<file path="src/rtl/mini_fir_ctrl.sv">
// Control wrapper for a 7-tap FIR datapath: streams samples, holds shadow/active coefficient
// banks and swaps them only after the datapath has been flushed with zeros.
module mini_fir_ctrl #(
    parameter int unsigned DRAIN_CYC = 8,
    parameter int unsigned LAT       = 2
) (
    input  logic       clk,
    input  logic       rst,

    input  logic       i_din_vld,
    input  logic [7:0] i_din,
    output logic       o_din_rdy,

    input  logic       i_cfg_vld,
    input  logic [2:0] i_cfg_addr,
    input  logic [7:0] i_cfg_data,
    output logic       o_cfg_rdy,
    input  logic       i_commit,

    output logic [7:0] o_coeff_00,
    output logic [7:0] o_coeff_01,
    output logic [7:0] o_coeff_02,
    output logic [7:0] o_coeff_03,
    output logic [7:0] o_coeff_04,
    output logic [7:0] o_coeff_05,
    output logic [7:0] o_coeff_06,

    output logic [7:0] o_fir_din,
    input  logic [7:0] i_fir_dout,

    output logic [7:0] o_dout,
    output logic       o_dout_vld,
    output logic       o_busy
);

    localparam int unsigned NumTaps = 7;
    localparam int unsigned CntW    = (DRAIN_CYC > 1) ? $clog2(DRAIN_CYC) : 1;
    localparam logic [CntW-1:0] CntLast = CntW'(DRAIN_CYC - 1);

    typedef enum logic [1:0] {
        StRun,
        StDrain,
        StLoad
    } state_e;

    state_e          state_q, state_d;
    logic            pending_q, pending_d;
    logic [CntW-1:0] cnt_q, cnt_d;
    logic [LAT-1:0]  vld_sr_q, vld_sr_d;
    logic [7:0]      shadow_q [NumTaps];
    logic [7:0]      shadow_d [NumTaps];
    logic [7:0]      active_q [NumTaps];
    logic [7:0]      active_d [NumTaps];

    logic accept;
    logic cfg_take;

    assign o_din_rdy = (state_q == StRun);
    assign o_cfg_rdy = (state_q != StLoad);
    assign o_busy    = (state_q != StRun);

    assign accept   = i_din_vld & o_din_rdy;
    assign cfg_take = i_cfg_vld & o_cfg_rdy & (i_cfg_addr != 3'd7);

    // Gaps and drain cycles feed zeros so the datapath history stays well defined.
    assign o_fir_din = accept ? i_din : 8'h00;

    assign o_dout     = i_fir_dout;
    assign o_dout_vld = vld_sr_q[LAT-1];

    generate
        if (LAT == 1) begin : g_vld_one
            assign vld_sr_d = accept;
        end else begin : g_vld_multi
            assign vld_sr_d = {vld_sr_q[LAT-2:0], accept};
        end
    endgenerate

    always_comb begin
        shadow_d = shadow_q;
        if (cfg_take) begin
            shadow_d[i_cfg_addr] = i_cfg_data;
        end
    end

    // A commit seen in RUN (latched or same-cycle) starts the drain at the next edge.
    always_comb begin
        state_d   = state_q;
        pending_d = pending_q | i_commit;
        cnt_d     = cnt_q;
        active_d  = active_q;
        unique case (state_q)
            StRun: begin
                if (pending_q | i_commit) begin
                    state_d   = StDrain;
                    pending_d = 1'b0;
                    cnt_d     = '0;
                end
            end
            StDrain: begin
                if (cnt_q == CntLast) begin
                    state_d = StLoad;
                    cnt_d   = '0;
                end else begin
                    cnt_d = cnt_q + CntW'(1);
                end
            end
            StLoad: begin
                active_d = shadow_q;
                state_d  = StRun;
            end
            default: begin
                state_d = StRun;
            end
        endcase
    end

    always_ff @(posedge clk) begin
        if (rst) begin
            state_q   <= StRun;
            pending_q <= 1'b0;
            cnt_q     <= '0;
            vld_sr_q  <= '0;
            for (int i = 0; i < NumTaps; i++) begin
                shadow_q[i] <= 8'h00;
                active_q[i] <= 8'h00;
            end
        end else begin
            state_q   <= state_d;
            pending_q <= pending_d;
            cnt_q     <= cnt_d;
            vld_sr_q  <= vld_sr_d;
            shadow_q  <= shadow_d;
            active_q  <= active_d;
        end
    end

    assign o_coeff_00 = active_q[0];
    assign o_coeff_01 = active_q[1];
    assign o_coeff_02 = active_q[2];
    assign o_coeff_03 = active_q[3];
    assign o_coeff_04 = active_q[4];
    assign o_coeff_05 = active_q[5];
    assign o_coeff_06 = active_q[6];

endmodule

</file>
<file path="config.mk">
export PLATFORM = asap7
export DESIGN_NAME = mini_fir_ctrl
export DESIGN_NICKNAME = d
export VERILOG_FILES = /design/src/rtl/mini_fir_ctrl.sv
export SDC_FILE = /design/constraint.sdc
export NUM_CORES = 1
export LEC_CHECK = 0
export CAP_MARGIN = 20
export CORE_ASPECT_RATIO = 2
export CORE_MARGIN = 0.5
export CORE_UTILIZATION = 30
export CORNER = BC
export CTS_CLUSTER_SIZE = 24
export DETAILED_ROUTE_END_ITERATION = 10
export DONT_BUFFER_PORTS = 1
export SYNTH_ARGS = -nofsm -noshare
export SYNTH_HDL_FRONTEND = slang
export SYNTH_SLANG_ARGS = --single-unit
</file>
<file path="constraint.sdc">
# times in ps, capacitances in fF
create_clock -name clk -period 180 [get_ports clk]
set_input_delay 0 -clock clk [delete_from_list [all_inputs] [get_ports clk]]
set_output_delay 0 -clock clk [all_outputs]
set_load 0.5 [all_outputs]
</file>
# Word level (Yosys, flattened, before mapping)
# Index checks and enable logic that the tools add are counted.
# totals
reg_bits	120
# classes
add_sub_neg	1
n_lt_le_gt_ge	2
n_eq_ne	7
mux	10
n_bitwise	5
n_reduce_logical	7
# ops
op	n
$bwmux W56	1
$demux W8 S3	1
$mux W8	2
$mux W3	2
$pmux W3 S2	1
$ge A4 B4 Y1 const B	1
$lt A4 B1 Y1 const B	1
$mux W2	2
$ne A2 B2 Y1 const B	2
$not A3 Y4	1
$pmux W2 S2	1
$reduce_and A2 Y1	2
$reduce_bool A2 Y1	2
$add A3 B1 Y3 const B	1
$and A1 B1 Y1	3
$eq A3 B3 Y1 const B	1
$ne A3 B3 Y1 const B	1
$eq A2 B1 Y1 const B	1
$eq A2 B2 Y1 const B	1
$logic_not A2 Y1	1
$ne A2 B1 Y1 const B	1
$reduce_or A2 Y1	1
$logic_and A1 B1 Y1	1
$or A1 B1 Y1	1

# Logic depth before layout (Yosys ltp)
# Gate-level depths: netlist of run 1.
# depth
depth_word	6
depth_mapped	6
depth_no_buf	4

# Least setup slack after synthesis of run 1
# Ideal clock, no wire load.
# synth_timing
kind	reg-to-reg
from	register state_q[1]
to	register shadow_q[20] (netlist bit)
arrival_time_ps	147.5
slack_ps	22.4
path_stages_with_launch	7
n_path_buf	3
cell_sequence	DFFHQNx1 > BUFx6f > OA21x2 > BUFx6f > BUFx6f > AO21x1 > OA211x2
# synth_via
elab_chain_len	3
# synth_lines
element	line_no	text
from (decl)	46	state_e state_q, state_d;
from (signal assigned)	120	state_q <= StRun;
from (signal assigned)	129	state_q <= state_d;
$ne A2 B2 Y1	59	assign o_cfg_rdy = (state_q != StLoad);
$and A1 B1 Y1 (2 in a row)	63	assign cfg_take = i_cfg_vld & o_cfg_rdy & (i_cfg_addr != 3'd7);
to (signal assigned)	133	shadow_q <= shadow_d;
to (decl)	50	logic [7:0] shadow_q [NumTaps];
# Every way passes these cells.
# A chain may end at the register's enable or synchronous reset.

# Worst setup path after layout of run 1
# layout_timing
from	register state_q[1]
to	register shadow_q[11] (netlist bit)
# Same word-level chain as after synthesis.

==> run metrics, run 1 <==
Final WS setup 2.670 ps; Synth Cell Area approximately 72 µm²; R2R Path Start state_q[1]; Reg area roughly 35 µm²; P per Cell Area roughly 32000 nW/µm²; # IOs around 110; Fillers roughly 1200; Initial Util roughly 31%; Hold Path End o_dout[4]; vias per cell around 6.5; DRC viols 0; Die X 11.95 µm; vias in the first global route between 4000 and 5000; Detailed Route WL 1.785 mm; # clock sinks 120; initial detailed-routing violation count between 70 and 80; core footprint 235.6 µm²; Placement Cell Area between 70 and 80 µm²; CTS clock-pin slew for the worst setup and hold paths slightly below 9 ps; WL/cell roughly 2.2 µm; status complete, no violations; clock skew 4.686 ps; final instance area between 80 and 90 µm²; Final Cycle Share just under 100%; total number of vias ~5200; largest net degree at the start of global routing 34; Std-Cell Rows 80; Total Power between 0.002 and 0.003 W; crit-path cells INVx3 > BUFx3 > AO211x2 > NAND2x1 > OA211x2 > BUFx2; Worst Hold Class in -> out; fin nets 659; die height between 20 and 25 µm; Crit Path Class reg -> reg; Placer Congestion ~0.54; total grt overflow 0; FF+latch count, synth 120; fmax approximately 5600 MHz; Mean Syn Cell Area approximately 0.13 µm²; HPWL Detailed 1.168 mm; Worst setup EP type register; PortBufs 0; RSZ-0062 raised after global routing true; DRT antenna net count 0; Max VDD drop roughly 0.015 V; H-tree levels 4; Syn. warnings 1; Crit-path slowest cell DFFHQNx2; ant diodes 0; share of the yosys chip area belonging to registers between 40% and 50%; CTS buffer count 17; Max Cap Viol 0; Distinct cells, synth 22; Worst slew margin between 60 and 70%; Worst Max-Slew Pin Slew ~110 ps; Multi-input gate area between 20 and 30 µm²; Global Route Usage Sum under 10%; Leak 60.65 nW; Net Count, Synth 593; Final setup viols 0; first-pass GRT wire length approximately 2.6 mm; hold_ws a little over 0.01 ps; First-pass DRT Iterations 2; TritonCTS clock tree built; Worst-Skew Late Latency 59 ps; Post-Synthesis Cells around 560; Clock Tree Buf Depth 2; crit path launch type register; worst path required time approximately 230 ps; share of cells above drive strength 1 between 40% and 50%; Slew Limit Fails 0; Fin Setup TNS 0 ps; worst reg-to-reg path cell count 6; CTS Root Cell BUFx8; minimum clock period ~180 ps; CP max FO 15; reg-to-reg endpoint shadow_q[11]; R2R Setup Slk 3 ps; arrival time worst endpoint between 200 and 250 ps; pre-CTS setup slack 7.698 ps; die area ~270 µm²; Worst Hold Launch i_fir_dout[4]; crit-path max cell delay a little over 50 ps; Area growth syn-to-layout 22.80%; hold path cells 0; count of final hold-check violations 0
[sequential cells by signal, indices dropped and copies added, names as in the netlist, 3 cells and up]
register / cells
shadow_q: 56
o_coeff_00: 8
o_coeff_01: 8
o_coeff_02: 8
o_coeff_03: 8
o_coeff_04: 8
o_coeff_05: 8
o_coeff_06: 8
cnt_q: 3
[critical path, delay by kind of cell, from the launching register on]
| kind | cells | cell delay (ps) |
|---|---|---|
| AND/OR/NAND/NOR | 1 | 9 |
| flip-flops | 1 | 51 |
| AO/OA/AOI/OAI | 2 | 63 |
| buffers and inverters | 3 | 41 |
[what timing repair did]
action | CTS | global route
gates resized for setup | 11 | 8
hold buffers | 63 | 0
pin swaps | 1 | 1
gates cloned | 2 | 0
endpoints found under the setup margin | 11 | 30
setup buffers | 8 | 7
hold endpoints to repair | 77 | 0
[how the worst max path moves through the flow]
stage,endpoint,startpoint,depth (start not counted)
after CTS,o_fir_din[3],state_q[0],4
after detailed placement,shadow_q[54],state_q[1],4
final,shadow_q[11],state_q[1],6
after global routing,o_fir_din[6],state_q[0],4
after floorplan,shadow_q[20],state_q[1],6
after global placement,shadow_q[55],state_q[1],4
[placed cells by master (no fill, tap or decap), types with 3 or more instances in the layout]
| cell | netlist | routed |
|---|---|---|
| AND3x1 | 12 | 12 |
| BUFx6f | 6 | 9 |
| INVx2 | 4 | 5 |
| OA211x2 | 112 | 112 |
| NAND2x1 | 21 | 19 |
| INVx1 | 117 | 115 |
| BUFx16f | 0 | 16 |
| BUFx12 | 0 | 5 |
| BUFx3 | 5 | 25 |
| OR3x1 | 49 | 49 |
| AO21x1 | 57 | 57 |
| DFFHQNx1 | 120 | 119 |
| BUFx4f | 2 | 3 |
| INVx3 | 0 | 4 |
| BUFx2 | 40 | 66 |
[per-stage QoR]
stage | utilization, % | cells
final | 37.52 | 798
after global routing | 37.52 | 798
after CTS | 37.12 | 791
after detailed placement | 31.52 | 688
after global placement | 31.52 | 688
after floorplan | - | 561
[power by group]
group	switching [W]	internal, W
combinational	0.0000926	0.0000793
clock	0.000485	0.00116
sequential	0.00000856	0.00104
[logic make-up after synthesis]
logic type | after synthesis | synth area share [%]
and+or+nand+nor | 91 | 11.32
buffers and inverters | 174 | 13.63
DFF | 120 | 48.60
AOI/OAI and AO/OA | 176 | 26.45
[layout make-up]
cell class | instances | area share, %
sequential | 120 | 39.59
multi-input combinational | 267 | 31.05
timing repair buffer | 99 | 9.367
clock buffer | 27 | 8.245
inverter | 121 | 6.118
tap | 160 | 5.277
clock inverter | 3 | 0.2803
timing repair inverter | 1 | 0.06596
[synthesized netlist by cell type]
cell | instances | area [µm²]
OR4x1 | 2 | 0.2041
INVx2 | 4 | 0.2333
BUFx3 | 5 | 0.4374
BUFx6f | 6 | 0.8748
AOI211x1 | 1 | 0.1750
OR3x1 | 49 | 4.287
NAND2x1 | 21 | 1.837
BUFx2 | 40 | 2.916
OA211x2 | 112 | 13.06
INVx1 | 117 | 5.118
AND4x1 | 2 | 0.2041
AO221x1 | 1 | 0.1458
NAND3x1 | 1 | 0.1604
DFFHQNx1 | 120 | 34.99
AO211x2 | 1 | 0.2333
AND2x4 | 1 | 0.1458
AOI21x1 | 2 | 0.2333
OA21x2 | 2 | 0.2041
AO21x1 | 57 | 4.986
BUFx4f | 2 | 0.2333
NOR2x1 | 3 | 0.2624
AND3x1 | 12 | 1.050
[per-layer routing]
metal | vias up | global-route usage (%) | wire, µm
M1 | 2012 | - | -
M2 | 2800 | 14.67 | 553
M3 | 303 | 18.55 | 996
M4 | 100 | 3.012 | 149
M5 | 0 | 2.853 | 87
M6 | 0 | 0 | 0
M7 | - | 0 | 0
(Power assumes the default switching activity.)
==> inputs of run 2 (changes only) <==
==> constraint.sdc (replaced) <==
# times in ps, capacitances in fF
create_clock -name clk -period 180 [get_ports clk]
set_input_delay 9 -clock clk [delete_from_list [all_inputs] [get_ports clk]]
set_output_delay 9 -clock clk [all_outputs]
set_load 0.5 [all_outputs]
==> run 2 against run 1 <==
  * Design area shrank 1.2%
  * Clock skew shrank 0.57 ps
  * Via count grew 0.36%
  * Critical path depth shrank 2
  * Power grew 1.3%
  * Critical endpoint is now o_fir_din[0]
  * Largest power group unchanged
  * Highest routed layer unchanged
==> run metrics, run 2 (synthesized netlist as in run 1, its figures left out) <==
worst reg-to-reg path cell count 5 (-1); crit path launch state_q[1]; Detailed Route WL 1.820 mm (+2.0%); Core Util, Final 37.07% (-0.46 points); Worst slew margin 73.66% (+8.4 points); core footprint 235.6 µm² (unchanged); Initial Util 30.56% (unchanged); Placement Cell Area 74.26 µm² (unchanged); Worst-Skew Late Latency 57 ps (-2 ps); crit path launch type register; Global Route Usage Sum 8.346% (+0.22 points); initial detailed-routing violation count 111 (+42%); vias per cell 6.728 (+2.9%); share of cells above drive strength 1 38.67% (-1.6 points); Final Cycle Share 98.62% (+0.11 points); total grt overflow 0 (unchanged); final instance area 87.33 µm² (-1.2%); die area 273.8 µm² (unchanged); Area growth syn-to-layout 21.30%; Worst Max-Slew Pin Slew 84.28 ps (-26.87 ps); Total Power 0.002900 W (+1.3%); RSZ-0062 raised after global routing true; DRC viols 0 (unchanged); Max Cap Viol 0 (unchanged); clock skew 4.119 ps (-0.5678 ps); count of final hold-check violations 0 (unchanged); CTS Root Cell BUFx8; Std-Cell Rows 80 (unchanged); status complete, no violations; vias in the first global route 4872 (-1.2%); Clock Tree Buf Depth 2 (unchanged); Crit Path Class reg -> out; CTS clock-pin slew for the worst setup and hold paths 9 ps (about the same); die height 22.91 µm (unchanged); total number of vias 5234 (+0.36%); DRT antenna net count 0 (unchanged); reg-to-reg endpoint shadow_q[19]; ant diodes 0 (unchanged); minimum clock period 177.5 ps (+0.1940 ps); worst path required time 171 ps (-60 ps); # IOs 108 (unchanged); Final setup viols 0 (unchanged); crit path capture o_fir_din[0]; Slew Limit Fails 0 (unchanged); Largest Register shadow_q; most frequent cells in the layout DFFHQNx1 (118), INVx1 (115), OA211x2 (112); Worst Hold Class in -> reg; Placer Congestion 0.5488 (+0.94%); fin nets 638 (-3.2%); R2R Path Start state_q[0]; max reg flops 56 (unchanged); Die X 11.95 µm (unchanged); Max VDD drop 0.01312 V (-12%); arrival time worst endpoint 169 ps (-60 ps); First-pass DRT Iterations 4 (+2); Worst setup EP type output pin; WL/cell 2.339 µm (+4.6%); Leak 60.22 nW (-0.70%); largest net degree at the start of global routing 57 (+68%); commonest non-fill, non-tap cell in the layout DFFHQNx1; R2R Setup Slk 5 ps (+2 ps); H-tree levels 4 (unchanged); Fillers 1093 (-5.2%); CTS buffer count 17 (unchanged); CP max FO 6 (-9); Fin Setup TNS 0 ps (unchanged); P per Cell Area 33200 nW/µm² (+2.6%); HPWL Detailed 1.186 mm (+1.6%); # clock sinks 120 (unchanged); first-pass GRT wire length 2.712 mm (+2.4%); hold_ws 2.378 ps (+2.367 ps); PortBufs 0 (unchanged); TritonCTS clock tree built; fmax 5633 MHz (-0.11%)
run 2: cell count changes in the layout (fill, tap and decap cells not counted), moves of 2 or more:
cell / before / now
AO21x1: 57 / 55
BUFx3: 25 / 21
AO21x2: 0 / 2
BUFx4f: 3 / 5
BUFx2: 66 / 46
run 2: worst max-delay path, stage by stage (launching register included):
cell	delay [ps]
DFFHQNx2	52
BUFx12f	19
NAND2x2	13
INVx3	9
AND3x1	14
run 2: where the power goes:
part / total (W) / switching, W / internal, W
Combinational: 0.000163 / 0.0000899 / 0.0000728
Clock: 0.00169 / 0.000481 / 0.00121
Sequential: 0.00105 / 0.00000900 / 0.00104
Total: 0.00290 / 0.000580 / 0.00232
run 2: what timing repair did:
item | in CTS | in global routing
setup buffers | 8 | 3
endpoints found under the setup margin | 11 | 19
gates resized for setup | 20 | 3
gates cloned | 5 | 0
endpoints found under the hold margin | 68 | 8
pin swaps | 0 | 5
hold buffers | 42 | 1
run 2: worst min-delay path by stage:
stage | from | end | slack, ps | cells after the start
6_report | i_cfg_vld | shadow_q[14] | 2 | 3
5_1_grt | i_cfg_data[7] | shadow_q[55] | 3 | 4
4_1_cts | i_commit | pending_q | 0.03 | 6
3_5_place_dp | rst | cnt_q[0] | 5 | 1
3_3_place_gp | rst | cnt_q[2] | 5 | 1
2_1_floorplan | rst | cnt_q[0] | 19 | 2
run 2: layout make-up:
class / instances / area, µm² / area share, %
Sequential cell: 120 / 35.02 / 40.10
Clock inverter: 2 / 0.1458 / 0.1669
Clock buffer: 29 / 7.684 / 8.798
Timing Repair inverter: 1 / 0.05832 / 0.06678
Inverter: 121 / 5.424 / 6.210
Timing Repair Buffer: 77 / 6.765 / 7.746
Tap cell: 160 / 4.666 / 5.342
Multi-Input combinational cell: 268 / 27.57 / 31.57
run 2: routing by layer:
metal  GRT usage (%)  vias up  routed length, µm
M4             2.711      102                152
M5             3.374        0                 89
M1                 -     1972                  -
M7                 0        -                  0
M6                 0        0                  0
M2             14.96     2862                552
M3             19.08      298               1025
run 2: per-stage QoR:
| step | cells | setup slack, ps |
|---|---|---|
| after global routing | 778 | -3.480 |
| after floorplan | 561 | 22.44 |
| final | 778 | 2.476 |
| after CTS | 774 | 0.1307 |
| after detailed placement | 688 | 9.061 |
| after global placement | 688 | 13.44 |
==> inputs of run 3 (changes only) <==
--- a/config.mk
+++ b/config.mk
@@ -13,6 +13,7 @@
 export CTS_CLUSTER_SIZE = 24
 export DETAILED_ROUTE_END_ITERATION = 10
 export DONT_BUFFER_PORTS = 1
+export REMOVE_ABC_BUFFERS = 1
 export SYNTH_ARGS = -nofsm -noshare
 export SYNTH_HDL_FRONTEND = slang
 export SYNTH_SLANG_ARGS = --single-unit
==> run 3 against run 2 <==
  * Via count shrank 0.69%
  * Setup slack lost 1.1 ps
  * First-iteration DRC count grew 9.9%
  * Sequential power is essentially flat
  * Fmax shrank 0.61%
==> run metrics, run 3 (synthesized netlist as in run 1, its figures left out) <==
CTS clock-pin slew for the worst setup and hold paths 9 ps (about the same); Clock Tree Buf Depth 2 (unchanged); worst path required time 232 ps (+61 ps); fin nets 649 (+1.7%); P per Cell Area 34450 nW/µm² (+3.7%); Worst-Skew Late Latency 58 ps (about the same); crit path launch type register; Clock Power Share 60.2% (+2.0 points); Final setup viols 0 (unchanged); Routed M2 length 552 µm (unchanged); Leak 60.80 nW (+0.95%); M4 usage 2.425% (-0.29 points); initial detailed-routing violation count 122 (+9.9%); Die X 11.95 µm (unchanged); minimum clock period 178.6 ps (+1.081 ps); switch share 20.13% (+0.12 points); share of cells above drive strength 1 39.37% (+0.69 points); HPWL Detailed 1.115 mm (-6.0%); total grt overflow 0 (unchanged); final instance area 88.38 µm² (+1.2%); ant diodes 0 (unchanged); Global Route Usage Sum 7.733% (-0.61 points); Area growth syn-to-layout 22.76%; largest net degree at the start of global routing 37 (-35%); PortBufs 0 (unchanged); Worst Max-Slew Pin Slew 67.22 ps (-17.06 ps); die area 273.8 µm² (unchanged); Final Cycle Share 99.23% (+0.60 points); H-tree levels 4 (unchanged); Logic pwr share 5.4% (-0.2 points); Reg power frac 34.4% (-1.7 points); R2R Setup Slk 1 ps (-3 ps); Placer Congestion 0.5319 (-3.1%); hold_ws 4.501 ps (+2.124 ps); DRC viols 0 (unchanged); most frequent cells in the layout DFFHQNx1 (118), INVx1 (115), OA211x2 (112); Worst slew margin 78.99% (+5.3 points); First-pass DRT Iterations 4 (unchanged); Core Util, Final 37.51% (+0.45 points); DR WL M3 955 µm (-6.8%); WL/cell 2.181 µm (-6.8%); die height 22.91 µm (unchanged); Psw 0.0006129 W (+5.6%); # IOs 108 (unchanged); fmax 5599 MHz (-0.61%); CTS Root Cell BUFx8; Worst Hold Class in -> reg; M4 WL 139 µm (-8.6%); DRT antenna net count 0 (unchanged); CP max FO 9 (+3); Largest Register shadow_q; status complete, no violations; GR Util M3 17.15% (-1.9 points); most used routing layer M3; RSZ-0062 raised after global routing true; Placement Cell Area 74.52 µm² (+0.35%); Initial Util 30.56% (unchanged); Slew Limit Fails 0 (unchanged); Fin Setup TNS 0 ps (unchanged); clock skew 3.677 ps (-0.4416 ps); Detailed Route WL 1.723 mm (-5.3%); Worst setup EP type register; Max Cap Viol 0 (unchanged); vias in the first global route 4782 (-1.8%); first-pass GRT wire length 2.544 mm (-6.2%); vias per cell 6.580 (-2.2%); Pint 0.002431 W (+4.8%); arrival time worst endpoint 231 ps (+62 ps); Max VDD drop 0.01232 V (-6.1%); M2 usage 14.40% (-0.55 points); # clock sinks 120 (unchanged); count of final hold-check violations 0 (unchanged); TritonCTS clock tree built; core footprint 235.6 µm² (unchanged); max reg flops 56 (unchanged); Crit Path Class reg -> reg; Std-Cell Rows 80 (unchanged); commonest non-fill, non-tap cell in the layout DFFHQNx1; CTS buffer count 17 (unchanged); total number of vias 5198 (-0.69%)
[run 3: cell count changes in the layout (fill, tap and decap cells not counted), sizes merged]
cell	delta
BUF	+10
INV	+3
AND2	-1
[run 3: final cells by class]
type / instances / area [µm²]
inverters: 121 / 5.409
clock inverters: 5 / 0.3937
fillers: 1128 / 147.2
repair buffers: 89 / 7.392
clock buffers: 27 / 8.136
multi-input cells: 267 / 27.31
flip-flops and latches: 120 / 35.02
repair inverters: 1 / 0.05832
well taps: 160 / 4.666
[run 3: what timing repair did]
item / CTS / global route
setup buffers: 5 / 1
gates resized for setup: 8 / 8
endpoints found under the setup margin: 11 / 13
hold buffers: 56 / 1
endpoints found under the hold margin: 74 / 1
cloned: 2 / 2
[run 3: worst max-delay path: stages, from the launching register on]
cell and delay (ps):
DFFHQNx2 50, BUFx3 19, OA21x2 28, BUFx6f 20, AO21x1 15, OA211x2 25, BUFx3 13
[run 3: power by group through the flow]
stage	logic, W	registers [W]	clock network (W)
CTS	0.000163	0.00105	0.00184
finish	0.000165	0.00105	0.00183
global route	0.000171	0.00105	0.00188
floorplan	0.0000890	0.00108	0
global placement	0.000117	0.00107	0
detailed placement	0.000119	0.00107	0
[run 3: final timing paths]
kind	start	end	cells after the start
setup reg to reg	state_q[1]	shadow_q[16]	6
hold reg to reg	vld_sr_q[0]	vld_sr_q[1]	2
setup / recovery	state_q[1]	shadow_q[16]	6
hold / removal	i_cfg_data[7]	shadow_q[31]	4
[run 3: layer usage]
layer / up-vias / part of all wire (%)
M7: - / 0
M6: 0 / 0.17
M5: 8 / 4.2
M4: 84 / 8.1
M3: 310 / 55
M2: 2802 / 32
M1: 1994 / -
[run 3: metrics by stage]
step	std cells	worst slack, ps	power, W
after floorplan	508	-117.5	0.001165
after global placement	691	11.82	0.001190
after detailed placement	691	6.112	0.001192
after CTS	786	-0.04159	0.003055
after global routing	790	-2.363	0.003097
final	790	1.395	0.003044
